[src/rtl/uc_min_queue_pkg.sv]
`default_nettype none
// ============================================================================
// Module      : uc_min_queue_pkg
// Description : Shared literal types and helpers for the unit-clause queues.
//               A literal is {polarity, variable index}: MSB = polarity,
//               low VAR_W bits = variable index.
// Revision    : 1.0 - initial release
// ============================================================================
package uc_min_queue_pkg;

    localparam int unsigned VAR_W       = 8;
    localparam int unsigned NUM_ENGINE  = 4;
    localparam int unsigned LIT_IDX_MAX = (1 << VAR_W) - 1;

    typedef logic [VAR_W:0]   lit_t;
    typedef logic [VAR_W-1:0] var_t;

    // Variable index field; the only field used for ordering.
    function automatic var_t lit_var(input lit_t lit);
        return lit[VAR_W-1:0];
    endfunction

    // Polarity bit.
    function automatic logic lit_pol(input lit_t lit);
        return lit[VAR_W];
    endfunction

endpackage
`default_nettype wire

[src/rtl/uc_insert_slot.sv]
`default_nettype none
// ============================================================================
// Module      : uc_insert_slot
// Description : Next-value selector for one slot of the sorted literal queue.
//               The queue first (optionally) removes the head, which shifts
//               every slot down by one, and then (optionally) inserts a new
//               literal, which shifts the slots at and above the insertion
//               point up by one. Both shifts are folded into one mux here.
// Ports       : slot_own_i    - this slot's current value
//               slot_lower_i  - current value of slot i-1 (0 for slot 0)
//               slot_upper_i  - current value of slot i+1 (0 for last slot)
//               new_lit_i     - literal being inserted
//               pop_i         - head is removed this cycle
//               ins_i         - new literal is inserted this cycle
//               place_self_i  - new literal belongs at or below this slot
//               place_lower_i - new literal belongs at or below slot i-1
//               valid_next_i  - this slot holds an entry next cycle
//               slot_o        - next value of this slot (0 when unused)
// Revision    : 1.0 - initial release
// ============================================================================
module uc_insert_slot
    import uc_min_queue_pkg::*;
(
    input  lit_t slot_own_i,
    input  lit_t slot_lower_i,
    input  lit_t slot_upper_i,
    input  lit_t new_lit_i,
    input  logic pop_i,
    input  logic ins_i,
    input  logic place_self_i,
    input  logic place_lower_i,
    input  logic valid_next_i,
    output lit_t slot_o
);

    lit_t w_val;

    // Place flags are evaluated on the post-pop remainder, where the
    // remainder's slot i is slot_upper_i and its slot i-1 is slot_own_i.
    always_comb begin
        w_val = pop_i ? slot_upper_i : slot_own_i;
        if (ins_i && place_self_i) begin
            if (!place_lower_i) begin
                w_val = new_lit_i;
            end else begin
                w_val = pop_i ? slot_own_i : slot_lower_i;
            end
        end
        // Unused slots are held at zero so an empty queue reads min = 0.
        slot_o = valid_next_i ? w_val : '0;
    end

endmodule
`default_nettype wire

[src/rtl/uc_min_queue.sv]
`default_nettype none
// ============================================================================
// Module      : uc_min_queue
// Description : Per-engine sorted buffer of implied unit-clause literals.
//               Keeps literals ascending by variable index (ties in arrival
//               order) and presents the smallest to the unit-clause arbiter.
//               Pop removes the head before a same-cycle push is inserted.
// Ports       : clk, rst (async, active-low)
//               eng_push/eng_lit  - literal offered by the BCP engine
//               uca_pop           - arbiter consumes the head
//               flush             - synchronous clear of queue and flags
//               eng2uca_min/valid/empty, q_full, q_count - queue status
//               overflow          - sticky, a push was dropped while full
//               conflict          - sticky, opposite-polarity duplicate seen
// Options     : UCQ_DEDUP_EN - drop pushes whose variable is already queued
//               and flag a conflict on opposite polarity. Without it,
//               duplicates are stored and conflict is tied to 0.
// Revision    : 1.0 - initial release
// ============================================================================
module uc_min_queue
    import uc_min_queue_pkg::*;
#(
    parameter int unsigned DEPTH = 8,
    parameter int unsigned LIT_W = $bits(lit_t)
) (
    input  logic                   clk,
    input  logic                   rst,
    input  logic                   eng_push,
    input  logic [LIT_W-1:0]       eng_lit,
    input  logic                   uca_pop,
    input  logic                   flush,
    output logic [LIT_W-1:0]       eng2uca_min,
    output logic                   eng2uca_valid,
    output logic                   eng2uca_empty,
    output logic                   q_full,
    output logic [$clog2(DEPTH):0] q_count,
    output logic                   overflow,
    output logic                   conflict
);

    localparam int unsigned CNT_W = $clog2(DEPTH) + 1;

    lit_t             slot_q [DEPTH];
    lit_t             slot_d [DEPTH];
    lit_t             rem    [DEPTH];
    logic [CNT_W-1:0] count_q;
    logic [CNT_W-1:0] count_d;
    logic [CNT_W-1:0] count_rem;
    logic             overflow_q;
    logic             pop_eff;
    logic             dup_hit;
    logic             drop_full;
    logic             ins_en;
    logic [DEPTH-1:0] place;
    logic [DEPTH-1:0] valid_next;
    lit_t             new_lit;

    assign new_lit = eng_lit;

`ifdef UCQ_DEDUP_EN
    logic conflict_q;
    logic dup_conf;

    // Duplicate check runs against the contents before the pop, so a head
    // popped in the same cycle still suppresses a matching push.
    always_comb begin
        dup_hit  = 1'b0;
        dup_conf = 1'b0;
        for (int i = 0; i < DEPTH; i++) begin
            if (eng_push && (CNT_W'(i) < count_q) &&
                (lit_var(slot_q[i]) == lit_var(new_lit))) begin
                dup_hit = 1'b1;
                if (lit_pol(slot_q[i]) != lit_pol(new_lit)) begin
                    dup_conf = 1'b1;
                end
            end
        end
    end
`else
    assign dup_hit = 1'b0;
`endif

    always_comb begin
        pop_eff   = uca_pop && (count_q != '0);
        count_rem = count_q - CNT_W'(pop_eff);
        drop_full = eng_push && !dup_hit && (count_rem == CNT_W'(DEPTH));
        ins_en    = eng_push && !dup_hit && !drop_full;
        count_d   = count_rem + CNT_W'(ins_en);

        // Remainder after the head is removed; used only to locate the
        // insertion point.
        for (int i = 0; i < DEPTH; i++) begin
            rem[i] = slot_q[i];
        end
        if (pop_eff) begin
            for (int i = 0; i < DEPTH - 1; i++) begin
                rem[i] = slot_q[i + 1];
            end
            rem[DEPTH-1] = '0;
        end

        // place[i]: new literal lands at or below slot i. Strict '>' keeps
        // equal indices in arrival order. The vector is thermometer-shaped
        // because the remainder is sorted.
        for (int i = 0; i < DEPTH; i++) begin
            place[i]      = !(CNT_W'(i) < count_rem) ||
                            (lit_var(rem[i]) > lit_var(new_lit));
            valid_next[i] = CNT_W'(i) < count_d;
        end
    end

    genvar gi;
    generate
        for (gi = 0; gi < DEPTH; gi++) begin : g_slot
            lit_t w_lower;
            lit_t w_upper;
            logic w_place_lower;

            if (gi == 0) begin : g_first
                assign w_lower       = '0;
                assign w_place_lower = 1'b0;
            end else begin : g_inner_lo
                assign w_lower       = slot_q[gi-1];
                assign w_place_lower = place[gi-1];
            end

            if (gi == DEPTH - 1) begin : g_last
                assign w_upper = '0;
            end else begin : g_inner_hi
                assign w_upper = slot_q[gi+1];
            end

            uc_insert_slot u_slot (
                .slot_own_i    (slot_q[gi]),
                .slot_lower_i  (w_lower),
                .slot_upper_i  (w_upper),
                .new_lit_i     (new_lit),
                .pop_i         (pop_eff),
                .ins_i         (ins_en),
                .place_self_i  (place[gi]),
                .place_lower_i (w_place_lower),
                .valid_next_i  (valid_next[gi]),
                .slot_o        (slot_d[gi])
            );
        end
    endgenerate

    always_ff @(posedge clk or negedge rst) begin
        if (!rst) begin
            for (int i = 0; i < DEPTH; i++) begin
                slot_q[i] <= '0;
            end
            count_q    <= '0;
            overflow_q <= 1'b0;
`ifdef UCQ_DEDUP_EN
            conflict_q <= 1'b0;
`endif
        end else if (flush) begin
            for (int i = 0; i < DEPTH; i++) begin
                slot_q[i] <= '0;
            end
            count_q    <= '0;
            overflow_q <= 1'b0;
`ifdef UCQ_DEDUP_EN
            conflict_q <= 1'b0;
`endif
        end else begin
            for (int i = 0; i < DEPTH; i++) begin
                slot_q[i] <= slot_d[i];
            end
            count_q    <= count_d;
            overflow_q <= overflow_q | drop_full;
`ifdef UCQ_DEDUP_EN
            conflict_q <= conflict_q | dup_conf;
`endif
        end
    end

    assign eng2uca_min   = slot_q[0];
    assign eng2uca_valid = (count_q != '0);
    assign eng2uca_empty = (count_q == '0);
    assign q_full        = (count_q == CNT_W'(DEPTH));
    assign q_count       = count_q;
    assign overflow      = overflow_q;
`ifdef UCQ_DEDUP_EN
    assign conflict      = conflict_q;
`else
    assign conflict      = 1'b0;
`endif

endmodule
`default_nettype wire
[config.mk]
export PLATFORM = ihp-sg13g2
export DESIGN_NAME = uc_min_queue
export DESIGN_NICKNAME = d
export VERILOG_FILES = /design/src/rtl/uc_min_queue_pkg.sv /design/src/rtl/uc_insert_slot.sv /design/src/rtl/uc_min_queue.sv
export SDC_FILE = /design/constraint.sdc
export NUM_CORES = 1
export LEC_CHECK = 0
export BUFFER_PORTS_ARGS = -buffer_cell sg13g2_buf_2
export CAP_MARGIN = 40
export CELL_PAD_IN_SITES_DETAIL_PLACEMENT = 0
export CELL_PAD_IN_SITES_GLOBAL_PLACEMENT = 1
export CORE_MARGIN = 24
export CORE_UTILIZATION = 40
export CTS_CLUSTER_SIZE = 4
export DETAILED_ROUTE_END_ITERATION = 12
export PLACE_DENSITY_LB_ADDON = 0.1
export SLEW_MARGIN = 20
export SYNTH_ARGS = -nofsm -noshare
export SYNTH_HDL_FRONTEND = slang
export SYNTH_SLANG_ARGS = --single-unit
[constraint.sdc]
create_clock -name clk -period 6.27 [get_ports clk]
set_input_delay 0.9405 -clock clk [delete_from_list [all_inputs] [get_ports clk]]
set_output_delay 0.9405 -clock clk [all_outputs]
set_load 0.005 [all_outputs]
==> summary.md, run 1 <==
| Metric | Value |
|---|---|
| Status | finished with violations |
| Violated checks | max-fanout violations |
| Min Hold Slack | 0.284 ns |
| Later-pin clock latency in the skew report | 0.30 ns |
| Residual DRC count | 0 |
| Crit-path max FO | 8 |
| Tap cells | 0 |
| H-tree depth | 4 |
| Unrepaired setup endpoints after global routing | no |
| Fmax | 290 MHz |
| Most used cell, CP | buf_1 |
| Die span in x | 230 µm |
| DRT Metal2 WL | 16,200 µm |
| Crit end category | flop |
| 1st-iter DRT viols | 388 |
| Yosys warnings | 1 |
| Worst Tran Pin Value | 0.698 ns |
| Synth Register Bits | 77 |
| HPWL Detailed | 27,200 µm |
| CTS tree | done |
| Number of I/O pins | 32 |
| Vias in the first global route | 7,424 |
| Max-fanout violation count | 1 |
| Period Utilization, post-route | 55.1% |
| Setup violators final | 0 |
| Placed insts | 1,045 |
| Initial Util | 41.0% |
| WL Metal4 | 998 µm |
| Final instance area | 14,100 µm² |
| Diode count | 0 |
| Worst vdd ir | 2220 µV |
| Layout Cells excl Fill | 1,065 |
| Pins Over Slew Limit | 0 |
| CTS-repair resized insts | 0 |
| Total Nets Final | 1,078 |
| Layout Utilization | 43.5% |
| Setup Buffers After CTS | 0 |
| Distinct cells, synth | 37 |
| WL per Instance | 32.3 µm |
| Pleak | 1200 nW |
| CP cell instances | nor4_2 > nor2_2 > buf_1 > buf_1 > buf_1 > mux2_1 > xnor2_1 > nand4_1 > nor2_1 > a21oi_2 > o21ai_1 > buf_1 > mux2_1 > and2_1 |
| Clock skew | 0.00396 ns |
| Fraction of layout cells with a size suffix above 1 | 6.20% |
| Area leader, netlist | dfrbpq_1 |
| CP arrival | 3.64 ns |
| First-pass iteration count of the detailed router | 5 |
| Top cells by area, synth | dfrbpq_1, mux2_1, o21ai_1, a21oi_1, nand2_1 |
| CTS Root Cell | buf_8 |
| Die Y-Extent | 230 µm |
| Hold_buf cts | 0 |
| Post-synthesis cell area | 13,300 µm² |
| Synthesized net count | 1,017 |
| Synth top area share | 28.5% |
| Grt ovf | 0 |
| Buf/Inv on CP | 4 |
| Core Box Area | 32,300 µm² |
| Via density | 6.94 |
| Max-cap violations | 0 |
| Hold Vio Cnt, Final | 0 |
| Rows | 47 |
| Buffers on Ports | 30 |
| Slew headroom | 72.2% |
| CTS buffer count | 17 |
| Seq/Total Area, Yosys | 28.5% |
| Largest net degree at the start of global routing | 17 |
| Period minus WS final | 3.45 ns |
| Top_reg_cell synth | dfrbpq_1 |
| Die area | 52,900 µm² |
| Worst setup SP type | flop |
| Top-count cell post-synth | o21ai_1 |
| Worst min-delay path class | reg -> reg |
| Post-Route WL | 34,400 µm |
| Antenna violations before repair | 0 |
| Avg Cell Area, Syn | 13.2 µm² |
| Gpl congestion | 0.473 |
| Crit-path max cell delay | 0.61 ns |
| CP max stage cell | nor4_2 |
| Pwr dens | 104 nW/µm² |
| Crit path required time | 6.46 ns |
| Critical path class | reg -> reg |
| Post-synth top cells | o21ai_1, nand2_1, mux2_1 |
| Sum Neg Setup Slack | 0 ns |
| Total clock sinks | 77 |
| Routed via count | 7,387 |
| Placement Cell Area | 13,300 µm² |
| First-pass GRT wire length | 52,000 µm |
| CTS max path bufs | 2 |
| Detail Route Metal3 WL | 17,300 µm |
| Clock-pin transition on the worst setup and hold timing paths | 0.03 ns |
| GRT Overall Usage | 8.70% |
| Gate Count Post-Synth | 1,003 |
| Crit path max-delay family | simple AND/OR/NAND/NOR gates |
| Synth-to-layout area growth | 6.10% |
| Antenna viol nets, final | 0 |
## worst reg2reg max path, delay by kind of cell (launching register included)
family	cells	stage delay, ns
compound gates	2	0.38
xor+xnor	1	0.11
flops	1	0.25
simple gates	5	1.29
mux	2	0.42
buf+inv	4	0.88
## per-stage QoR
stage                     setup WS (ns)  power [mW]
after floorplan                    3.58       0.844
after global placement             2.66       0.901
after detailed placement           2.59       0.900
after CTS                          2.86        1.47
after global routing               2.55        1.51
final                              2.82        1.46
## logic make-up after synthesis
| kind of cell | synth area share, % |
|---|---|
| AOI/OAI and AO/OA | 20.3 |
| DFF | 28.5 |
| buffers and inverters | 9.42 |
| other | 0.0547 |
| muxes | 11.7 |
| and+or+nand+nor | 28.6 |
| xor gates and xnor gates | 1.53 |
## registers in the layout, summed over array words and instances (netlist names)
signal / flops
q_count: 4
eng2uca_min: 9
overflow: 1
g_slot.w_upper: 63
## worst paths after layout
path / cells after the start / to / slack [ns] / from
worst max-delay path: 14 / g_slot[4].w_upper[4] / 2.82 / q_count[0]
worst min-delay path: 2 / overflow / 0.28 / overflow
worst max register to register: 14 / g_slot[4].w_upper[4] / 2.82 / q_count[0]
worst min register to register: 2 / overflow / 0.28 / overflow
max in group asynchronous: 5 / g_slot[6].w_upper[1] / 4.36 / rst
min in group asynchronous: 1 / eng2uca_min[6] / 0.84 / rst
## power breakdown
| part | switching (mW) | total (mW) | internal (mW) |
|---|---|---|---|
| Clock | 0.180 | 0.564 | 0.383 |
| Sequential | 0.00582 | 0.682 | 0.676 |
| Combinational | 0.134 | 0.213 | 0.0791 |
## metal layers
| layer | up-vias | part of all wire (%) | GRT usage (%) |
|---|---|---|---|
| Metal4 | 0 | 2.9 | 0 |
| Metal2 | 3503 | 47 | 19.8 |
| Metal5 | - | 0 | 0 |
| Metal1 | 3714 | - | - |
| Metal3 | 170 | 50 | 15.4 |
## placed cells by master (no fill, tap or decap), drive strengths merged, types with 35 or more instances in the layout
master  synthesis  layout
a21o           38      38
a21oi          84      84
buf            89     148
dfrbpq         77      77
inv            52      55
mux2           85      85
nand2          86      86
nand2b         35      35
nand3          67      67
nor2           77      77
nor3           41      41
o21ai          85      85
## final cells by class
type | count | area [µm²]
Sequential cell | 77 | 3770
Clock inverter | 3 | 16.3
Timing Repair Buffer | 131 | 1010
Multi-Input combinational cell | 784 | 8230
Fill cell | 2066 | 18300
Inverter | 52 | 287
Tie cell | 1 | 7.26
Clock buffer | 17 | 749
(Power assumes the default switching activity.)
==> inputs of run 2 (changes only) <==
==> constraint.sdc (replaced) <==
create_clock -name clk -period 3 [get_ports clk]
set_input_delay 0.45 -clock clk [delete_from_list [all_inputs] [get_ports clk]]
set_output_delay 0.45 -clock clk [all_outputs]
set_load 0.005 [all_outputs]
==> summary.md, run 2 (synthesis results as in run 1) <==
| Metric | Value |
|---|---|
| Status | finished with violations (unchanged) |
| Violated checks | max-fanout violations (unchanged) |
| Clock-pin transition on the worst setup and hold timing paths | 0.03 ns (about the same) |
| Period minus WS final | 2.73 ns (was 3.45 ns) |
| Antenna viol nets, final | 0 (unchanged) |
| Layout Utilization | 44.1% (was 43.5%) |
| CP max stage cell | nor4_2 (unchanged) |
| Setup Buffers After CTS | 0 (unchanged) |
| CTS-repair resized insts | 0 (unchanged) |
| Largest net degree at the start of global routing | 17 (unchanged) |
| First-pass GRT wire length | 53,200 µm (was 52,000 µm) |
| Crit path required time | 3.18 ns (was 6.46 ns) |
| Max-cap violations | 0 (unchanged) |
| Die area | 52,900 µm² (unchanged) |
| Total clock sinks | 77 (unchanged) |
| Initial Util | 41.0% (unchanged) |
| Max-fanout violation count | 1 (unchanged) |
| Clock skew | 0.00595 ns (was 0.00396 ns) |
| CP arrival | 2.91 ns (was 3.64 ns) |
| Buffers on Ports | 30 (unchanged) |
| Crit-path max cell delay | 0.33 ns (was 0.61 ns) |
| Rows | 47 (unchanged) |
| Routed via count | 7,416 (was 7,387) |
| Worst Tran Pin Value | 0.422 ns (was 0.698 ns) |
| Core Box Area | 32,300 µm² (unchanged) |
| Pleak | 1180 nW (was 1200 nW) |
| Die span in x | 230 µm (unchanged) |
| Worst setup startpoint | q_count[0] (unchanged) |
| Diode count | 0 (unchanged) |
| FF-to-FF Start | q_count[0] (unchanged) |
| Antenna violations before repair | 0 (unchanged) |
| Via density | 6.82 (was 6.94) |
| CTS Root Cell | buf_8 (unchanged) |
| Unrepaired setup endpoints after global routing | no (unchanged) |
| Worst setup SP type | flop (unchanged) |
| Final instance area | 14,300 µm² (was 14,100 µm²) |
| Worst vdd ir | 5860 µV (was 2220 µV) |
| Pre-CTS setup slack | 0.226 ns (was 2.59 ns) |
| Layout Cells excl Fill | 1,087 (was 1,065) |
| Pins Over Slew Limit | 0 (unchanged) |
| Pwr dens | 214 nW/µm² (was 104 nW/µm²) |
| Later-pin clock latency in the skew report | 0.31 ns (was 0.30 ns) |
| H-tree depth | 4 (unchanged) |
| HPWL Detailed | 28,000 µm (was 27,200 µm) |
| Fraction of layout cells with a size suffix above 1 | 6.99% (was 6.20%) |
| Tap cells | 0 (unchanged) |
| Residual DRC count | 0 (unchanged) |
| Vias in the first global route | 7,781 (was 7,424) |
| Critical path class | reg -> reg (unchanged) |
| First-pass iteration count of the detailed router | 5 (unchanged) |
| Placement Cell Area | 13,500 µm² (was 13,300 µm²) |
| 1st-iter DRT viols | 373 (was 388) |
| GRT Overall Usage | 8.89% (was 8.70%) |
| CTS max path bufs | 2 (unchanged) |
| Post-Route WL | 34,800 µm (was 34,400 µm) |
| Commonest non-fill, non-tap cells in the layout | buf_1, o21ai_1, nand2_1 (unchanged) |
| Number of I/O pins | 32 (unchanged) |
| CP cell instances | nor4_2 > buf_1 > buf_1 > o21ai_1 > o21ai_1 > a22oi_1 > a221oi_1 > a221oi_1 > nor3_2 > and3_1 > buf_1 > nand3b_1 > nand3_1 (was nor4_2 > nor2_2 > buf_1 > buf_1 > buf_1 > mux2_1 > xnor2_1 > nand4_1 > nor2_1 > a21oi_2 > o21ai_1 > buf_1 > mux2_1 > and2_1) |
| Grt ovf | 0 (unchanged) |
| Fmax | 367 MHz (was 290 MHz) |
| WL per Instance | 32.0 µm (was 32.3 µm) |
| Gpl congestion | 0.477 (was 0.473) |
| Final worst slack | 0.273 ns (was 2.82 ns) |
| Hold Vio Cnt, Final | 0 (unchanged) |
| Crit end category | flop (unchanged) |
| CTS tree | done (unchanged) |
| Worst min-delay path class | reg -> reg (unchanged) |
| Setup violators final | 0 (unchanged) |
| Synth-to-layout area growth | 7.48% (was 6.10%) |
| Total Nets Final | 1,100 (was 1,078) |
| Sum Neg Setup Slack | 0 ns (unchanged) |
| Most common cell after layout, fill and taps aside | buf_1 (unchanged) |
| Placed insts | 1,065 (was 1,045) |
| CTS buffer count | 17 (unchanged) |
| Crit-path max FO | 8 (unchanged) |
| Period Utilization, post-route | 90.9% (was 55.1%) |
| Crit path max-delay family | simple AND/OR/NAND/NOR gates (unchanged) |
| Hold_buf cts | 0 (unchanged) |
| Largest register FFs | 63 (unchanged) |
| Slew headroom | 83.2% (was 72.2%) |
| Most used cell, CP | buf_1 (unchanged) |
| Buf/Inv on CP | 3 (was 4) |
| Fillers | 2,072 (was 2,066) |
| Die Y-Extent | 230 µm (unchanged) |
| Hold Crit Start | overflow (unchanged) |
run 2: changes by cell type in the layout (fill, tap and decap cells not counted), sizes merged:
cell,previous run,this run
buf,148,170
run 2: final timing paths:
path / end / slack (ns) / cells past startpoint
worst max-delay path: g_slot[2].w_upper[3] / 0.27 / 13
worst min register to register: overflow / 0.30 / 2
max in group asynchronous: g_slot[5].w_upper[8] / 1.82 / 4
worst min-delay path: overflow / 0.30 / 2
worst max register to register: g_slot[2].w_upper[3] / 0.27 / 13
min in group asynchronous: eng2uca_min[7] / 0.38 / 1
run 2: area by class of cell:
type | instances | area (µm²) | share of cell area [%]
multi-input cells | 784 | 8230 | 57.8
flip-flops and latches | 77 | 3770 | 26.5
repair buffers | 153 | 1190 | 8.34
clock buffers | 17 | 749 | 5.26
inverters | 52 | 287 | 2.01
clock inverters | 3 | 16.3 | 0.115
tie cells | 1 | 7.26 | 0.0509
run 2: tightest hold or removal path, cell delays in order (launching register included):
cell	delay [ns]
dfrbpq_1	0.18
a21oi_1	0.05
nor2_1	0.03
run 2: power by group:
| group | internal [mW] | switching (mW) |
|---|---|---|
| registers | 1.41 | 0.0107 |
| clock network | 0.801 | 0.373 |
| logic | 0.173 | 0.283 |
| total | 2.39 | 0.666 |
run 2: metal layers:
layer   vias up  wire, µm  global-route usage [%]
Metal4        0       939                   0.100
Metal5        -         0                       0
Metal2     3482     16500                    19.6
Metal1     3765         -                       -
Metal3      169     17400                    16.2
run 2: per-stage QoR:
stage          total power [mW]  hold WS, ns
2_1_floorplan              1.76        0.269
3_3_place_gp               1.89        0.279
6_report                   3.06        0.301
5_1_grt                    3.16        0.317
4_1_cts                    3.07        0.300
3_5_place_dp               1.89        0.292
==> inputs of run 3 (changes only) <==
--- a/config.mk
+++ b/config.mk
@@ -5,7 +5,6 @@
 export SDC_FILE = /design/constraint.sdc
 export NUM_CORES = 1
 export LEC_CHECK = 0
-export BUFFER_PORTS_ARGS = -buffer_cell sg13g2_buf_2
 export CAP_MARGIN = 40
 export CELL_PAD_IN_SITES_DETAIL_PLACEMENT = 0
 export CELL_PAD_IN_SITES_GLOBAL_PLACEMENT = 1
@@ -13,6 +12,7 @@
 export CORE_UTILIZATION = 40
 export CTS_CLUSTER_SIZE = 4
 export DETAILED_ROUTE_END_ITERATION = 12
+export DONT_BUFFER_PORTS = 1
 export PLACE_DENSITY_LB_ADDON = 0.1
 export SLEW_MARGIN = 20
 export SYNTH_ARGS = -nofsm -noshare
==> summary.md, run 3 (synthesis results as in run 1) <==
| Metric | Value |
|---|---|
| Status | finished with violations (unchanged) |
| Violated checks | max-fanout violations (unchanged) |
| 1st-iter DRT viols | 384 (was 373) |
| Final instance area | 13,700 µm² (was 14,300 µm²) |
| Fmax | 356 MHz (was 367 MHz) |
| Largest net degree at the start of global routing | 78 (was 17) |
| Total Nets Final | 1,027 (was 1,100) |
| Core Box Area | 32,300 µm² (unchanged) |
| CTS Root Cell | buf_8 (unchanged) |
| Worst min-delay path class | in -> reg (was reg -> reg) |
| CTS buffer count | 17 (unchanged) |
| Hold_buf cts | 0 (unchanged) |
| Fillers | 2,063 (was 2,072) |
| Slew headroom | 80.6% (was 83.2%) |
| CTS-repair resized insts | 0 (unchanged) |
| CP arrival | 3.00 ns (was 2.91 ns) |
| Total clock sinks | 77 (unchanged) |
| Hold Vio Cnt, Final | 0 (unchanged) |
| GRT Overall Usage | 8.93% (was 8.89%) |
| R2R cell count | 13 (unchanged) |
| Routed via count | 7,317 (was 7,416) |
| Pre-CTS setup slack | 0.264 ns (was 0.226 ns) |
| Residual DRC count | 0 (unchanged) |
| Unrepaired setup endpoints after global routing | no (unchanged) |
| Synth-to-layout area growth | 3.07% (was 7.48%) |
| HPWL Detailed | 26,900 µm (was 28,000 µm) |
| Die area | 52,900 µm² (unchanged) |
| Fraction of layout cells with a size suffix above 1 | 4.44% (was 6.99%) |
| Grt ovf | 0 (unchanged) |
| Crit end category | flop (unchanged) |
| Gpl congestion | 0.478 (was 0.477) |
| Die span in x | 230 µm (unchanged) |
| Max-fanout violation count | 1 (unchanged) |
| Tap cells | 0 (unchanged) |
| First-pass iteration count of the detailed router | 5 (unchanged) |
| Comb pwr share | 12.8% (was 14.9%) |
| Number of I/O pins | 32 (unchanged) |
| Placement Cell Area | 12,900 µm² (was 13,500 µm²) |
| Initial Util | 41.0% (unchanged) |
| Worst Tran Pin Value | 0.486 ns (was 0.422 ns) |
| Post-Route WL | 35,100 µm (was 34,800 µm) |
| Period Utilization, post-route | 93.6% (was 90.9%) |
| Buffers on Ports | 0 (was 30) |
| Sum Neg Setup Slack | 0 ns (unchanged) |
| CTS tree | done (unchanged) |
| Diode count | 0 (unchanged) |
| Most common cell after layout, fill and taps aside | o21ai_1 (was buf_1) |
| Critical path class | reg -> reg (unchanged) |
| Worst setup SP type | flop (unchanged) |
| P_int | 2.37 mW (was 2.39 mW) |
| Setup Buffers After CTS | 0 (unchanged) |
| Via density | 7.22 (was 6.82) |
| Largest register FFs | 63 (unchanged) |
| Clk pwr share | 39.5% (was 38.5%) |
| Crit-path max FO | 8 (unchanged) |
| Later-pin clock latency in the skew report | 0.30 ns (was 0.31 ns) |
| Antenna viol nets, final | 0 (unchanged) |
| CTS max path bufs | 2 (unchanged) |
| Pwr dens | 219 nW/µm² (was 214 nW/µm²) |
| Net Sw Power | 0.622 mW (was 0.666 mW) |
| Clock skew | 0.00836 ns (was 0.00595 ns) |
| Worst vdd ir | 2510 µV (was 5860 µV) |
| Rows | 47 (unchanged) |
| Crit path required time | 3.19 ns (was 3.18 ns) |
| Pwr Total | 2.99 mW (was 3.06 mW) |
| Setup violators final | 0 (unchanged) |
| Commonest non-fill, non-tap cells in the layout | o21ai_1, nand2_1, mux2_1 (was buf_1, o21ai_1, nand2_1) |
| Final worst slack | 0.191 ns (was 0.273 ns) |
| Clock-pin transition on the worst setup and hold timing paths | 0.03 ns (about the same) |
| Max-cap violations | 0 (unchanged) |
| Antenna violations before repair | 0 (unchanged) |
| Flop pwr share | 47.7% (was 46.6%) |
| WHS Path Cells | 1 (was 2) |
| Placed insts | 994 (was 1,065) |
| First-pass GRT wire length | 53,900 µm (was 53,200 µm) |
| Pleak | 1220 nW (was 1180 nW) |
| Pins Over Slew Limit | 0 (unchanged) |
| H-tree depth | 4 (unchanged) |
| Sw Share | 20.8% (was 21.8%) |
| Die Y-Extent | 230 µm (unchanged) |
| WL per Instance | 34.6 µm (was 32.0 µm) |
| Layout Cells excl Fill | 1,014 (was 1,087) |
| Vias in the first global route | 7,496 (was 7,781) |
| Period minus WS final | 2.81 ns (was 2.73 ns) |
==> run 3: changes by cell type in the layout (fill, tap and decap cells not counted), sizes merged <==
cell and delta:
buf -73
==> run 3: area by class of cell <==
class | count | area, µm² | area share (%)
multi-input cells | 784 | 8230 | 60.2
inverters | 52 | 287 | 2.10
tie cells | 1 | 7.26 | 0.0531
clock buffers | 17 | 749 | 5.48
flip-flops and latches | 77 | 3770 | 27.6
clock inverters | 3 | 16.3 | 0.119
repair buffers | 80 | 602 | 4.41
==> run 3: power groups by stage <==
stage	Sequential (mW)	Clock (mW)	Combinational [mW]
floorplan	1.43	0	0.329
global placement	1.44	0	0.371
detailed placement	1.44	0	0.376
CTS	1.43	1.19	0.378
global route	1.43	1.24	0.419
finish	1.43	1.18	0.381
==> run 3: critical path, cell delays in order, from the launching register on <==
cell      delay (ns)
dfrbpq_1        0.24
nor4_2          0.33
inv_2           0.19
buf_1           0.22
a21oi_1         0.15
o21ai_1         0.09
a221oi_1        0.27
nor4_1          0.13
nor4_2          0.26
a21oi_2         0.12
nor3_2          0.25
buf_2           0.20
mux2_1          0.18
and2_1          0.07
==> run 3: through the flow <==
stage          utilization [%]  hold slack, ns
2_1_floorplan                -           0.269
3_3_place_gp              39.9           0.304
3_5_place_dp              39.9           0.301
4_1_cts                   42.3           0.193
5_1_grt                   42.3           0.183
6_report                  42.3           0.203
==> run 3: routing by layer <==
metal	wire length, µm	GRT usage (%)
Metal4	1090	0.159
Metal2	16600	20.1
Metal3	17500	15.9
Metal5	7	0
==> run 3: path summary, 6_finish.rpt <==
check | start | end | slack [ns]
max in group asynchronous | rst | g_slot[5].w_upper[1] | 2.66
worst max-delay path | q_count[2] | g_slot[5].w_upper[0] | 0.19
worst min register to register | overflow | overflow | 0.30
worst min-delay path | flush | overflow | 0.20
worst max register to register | q_count[2] | g_slot[5].w_upper[0] | 0.19
min in group asynchronous | rst | eng2uca_min[7] | 0.25
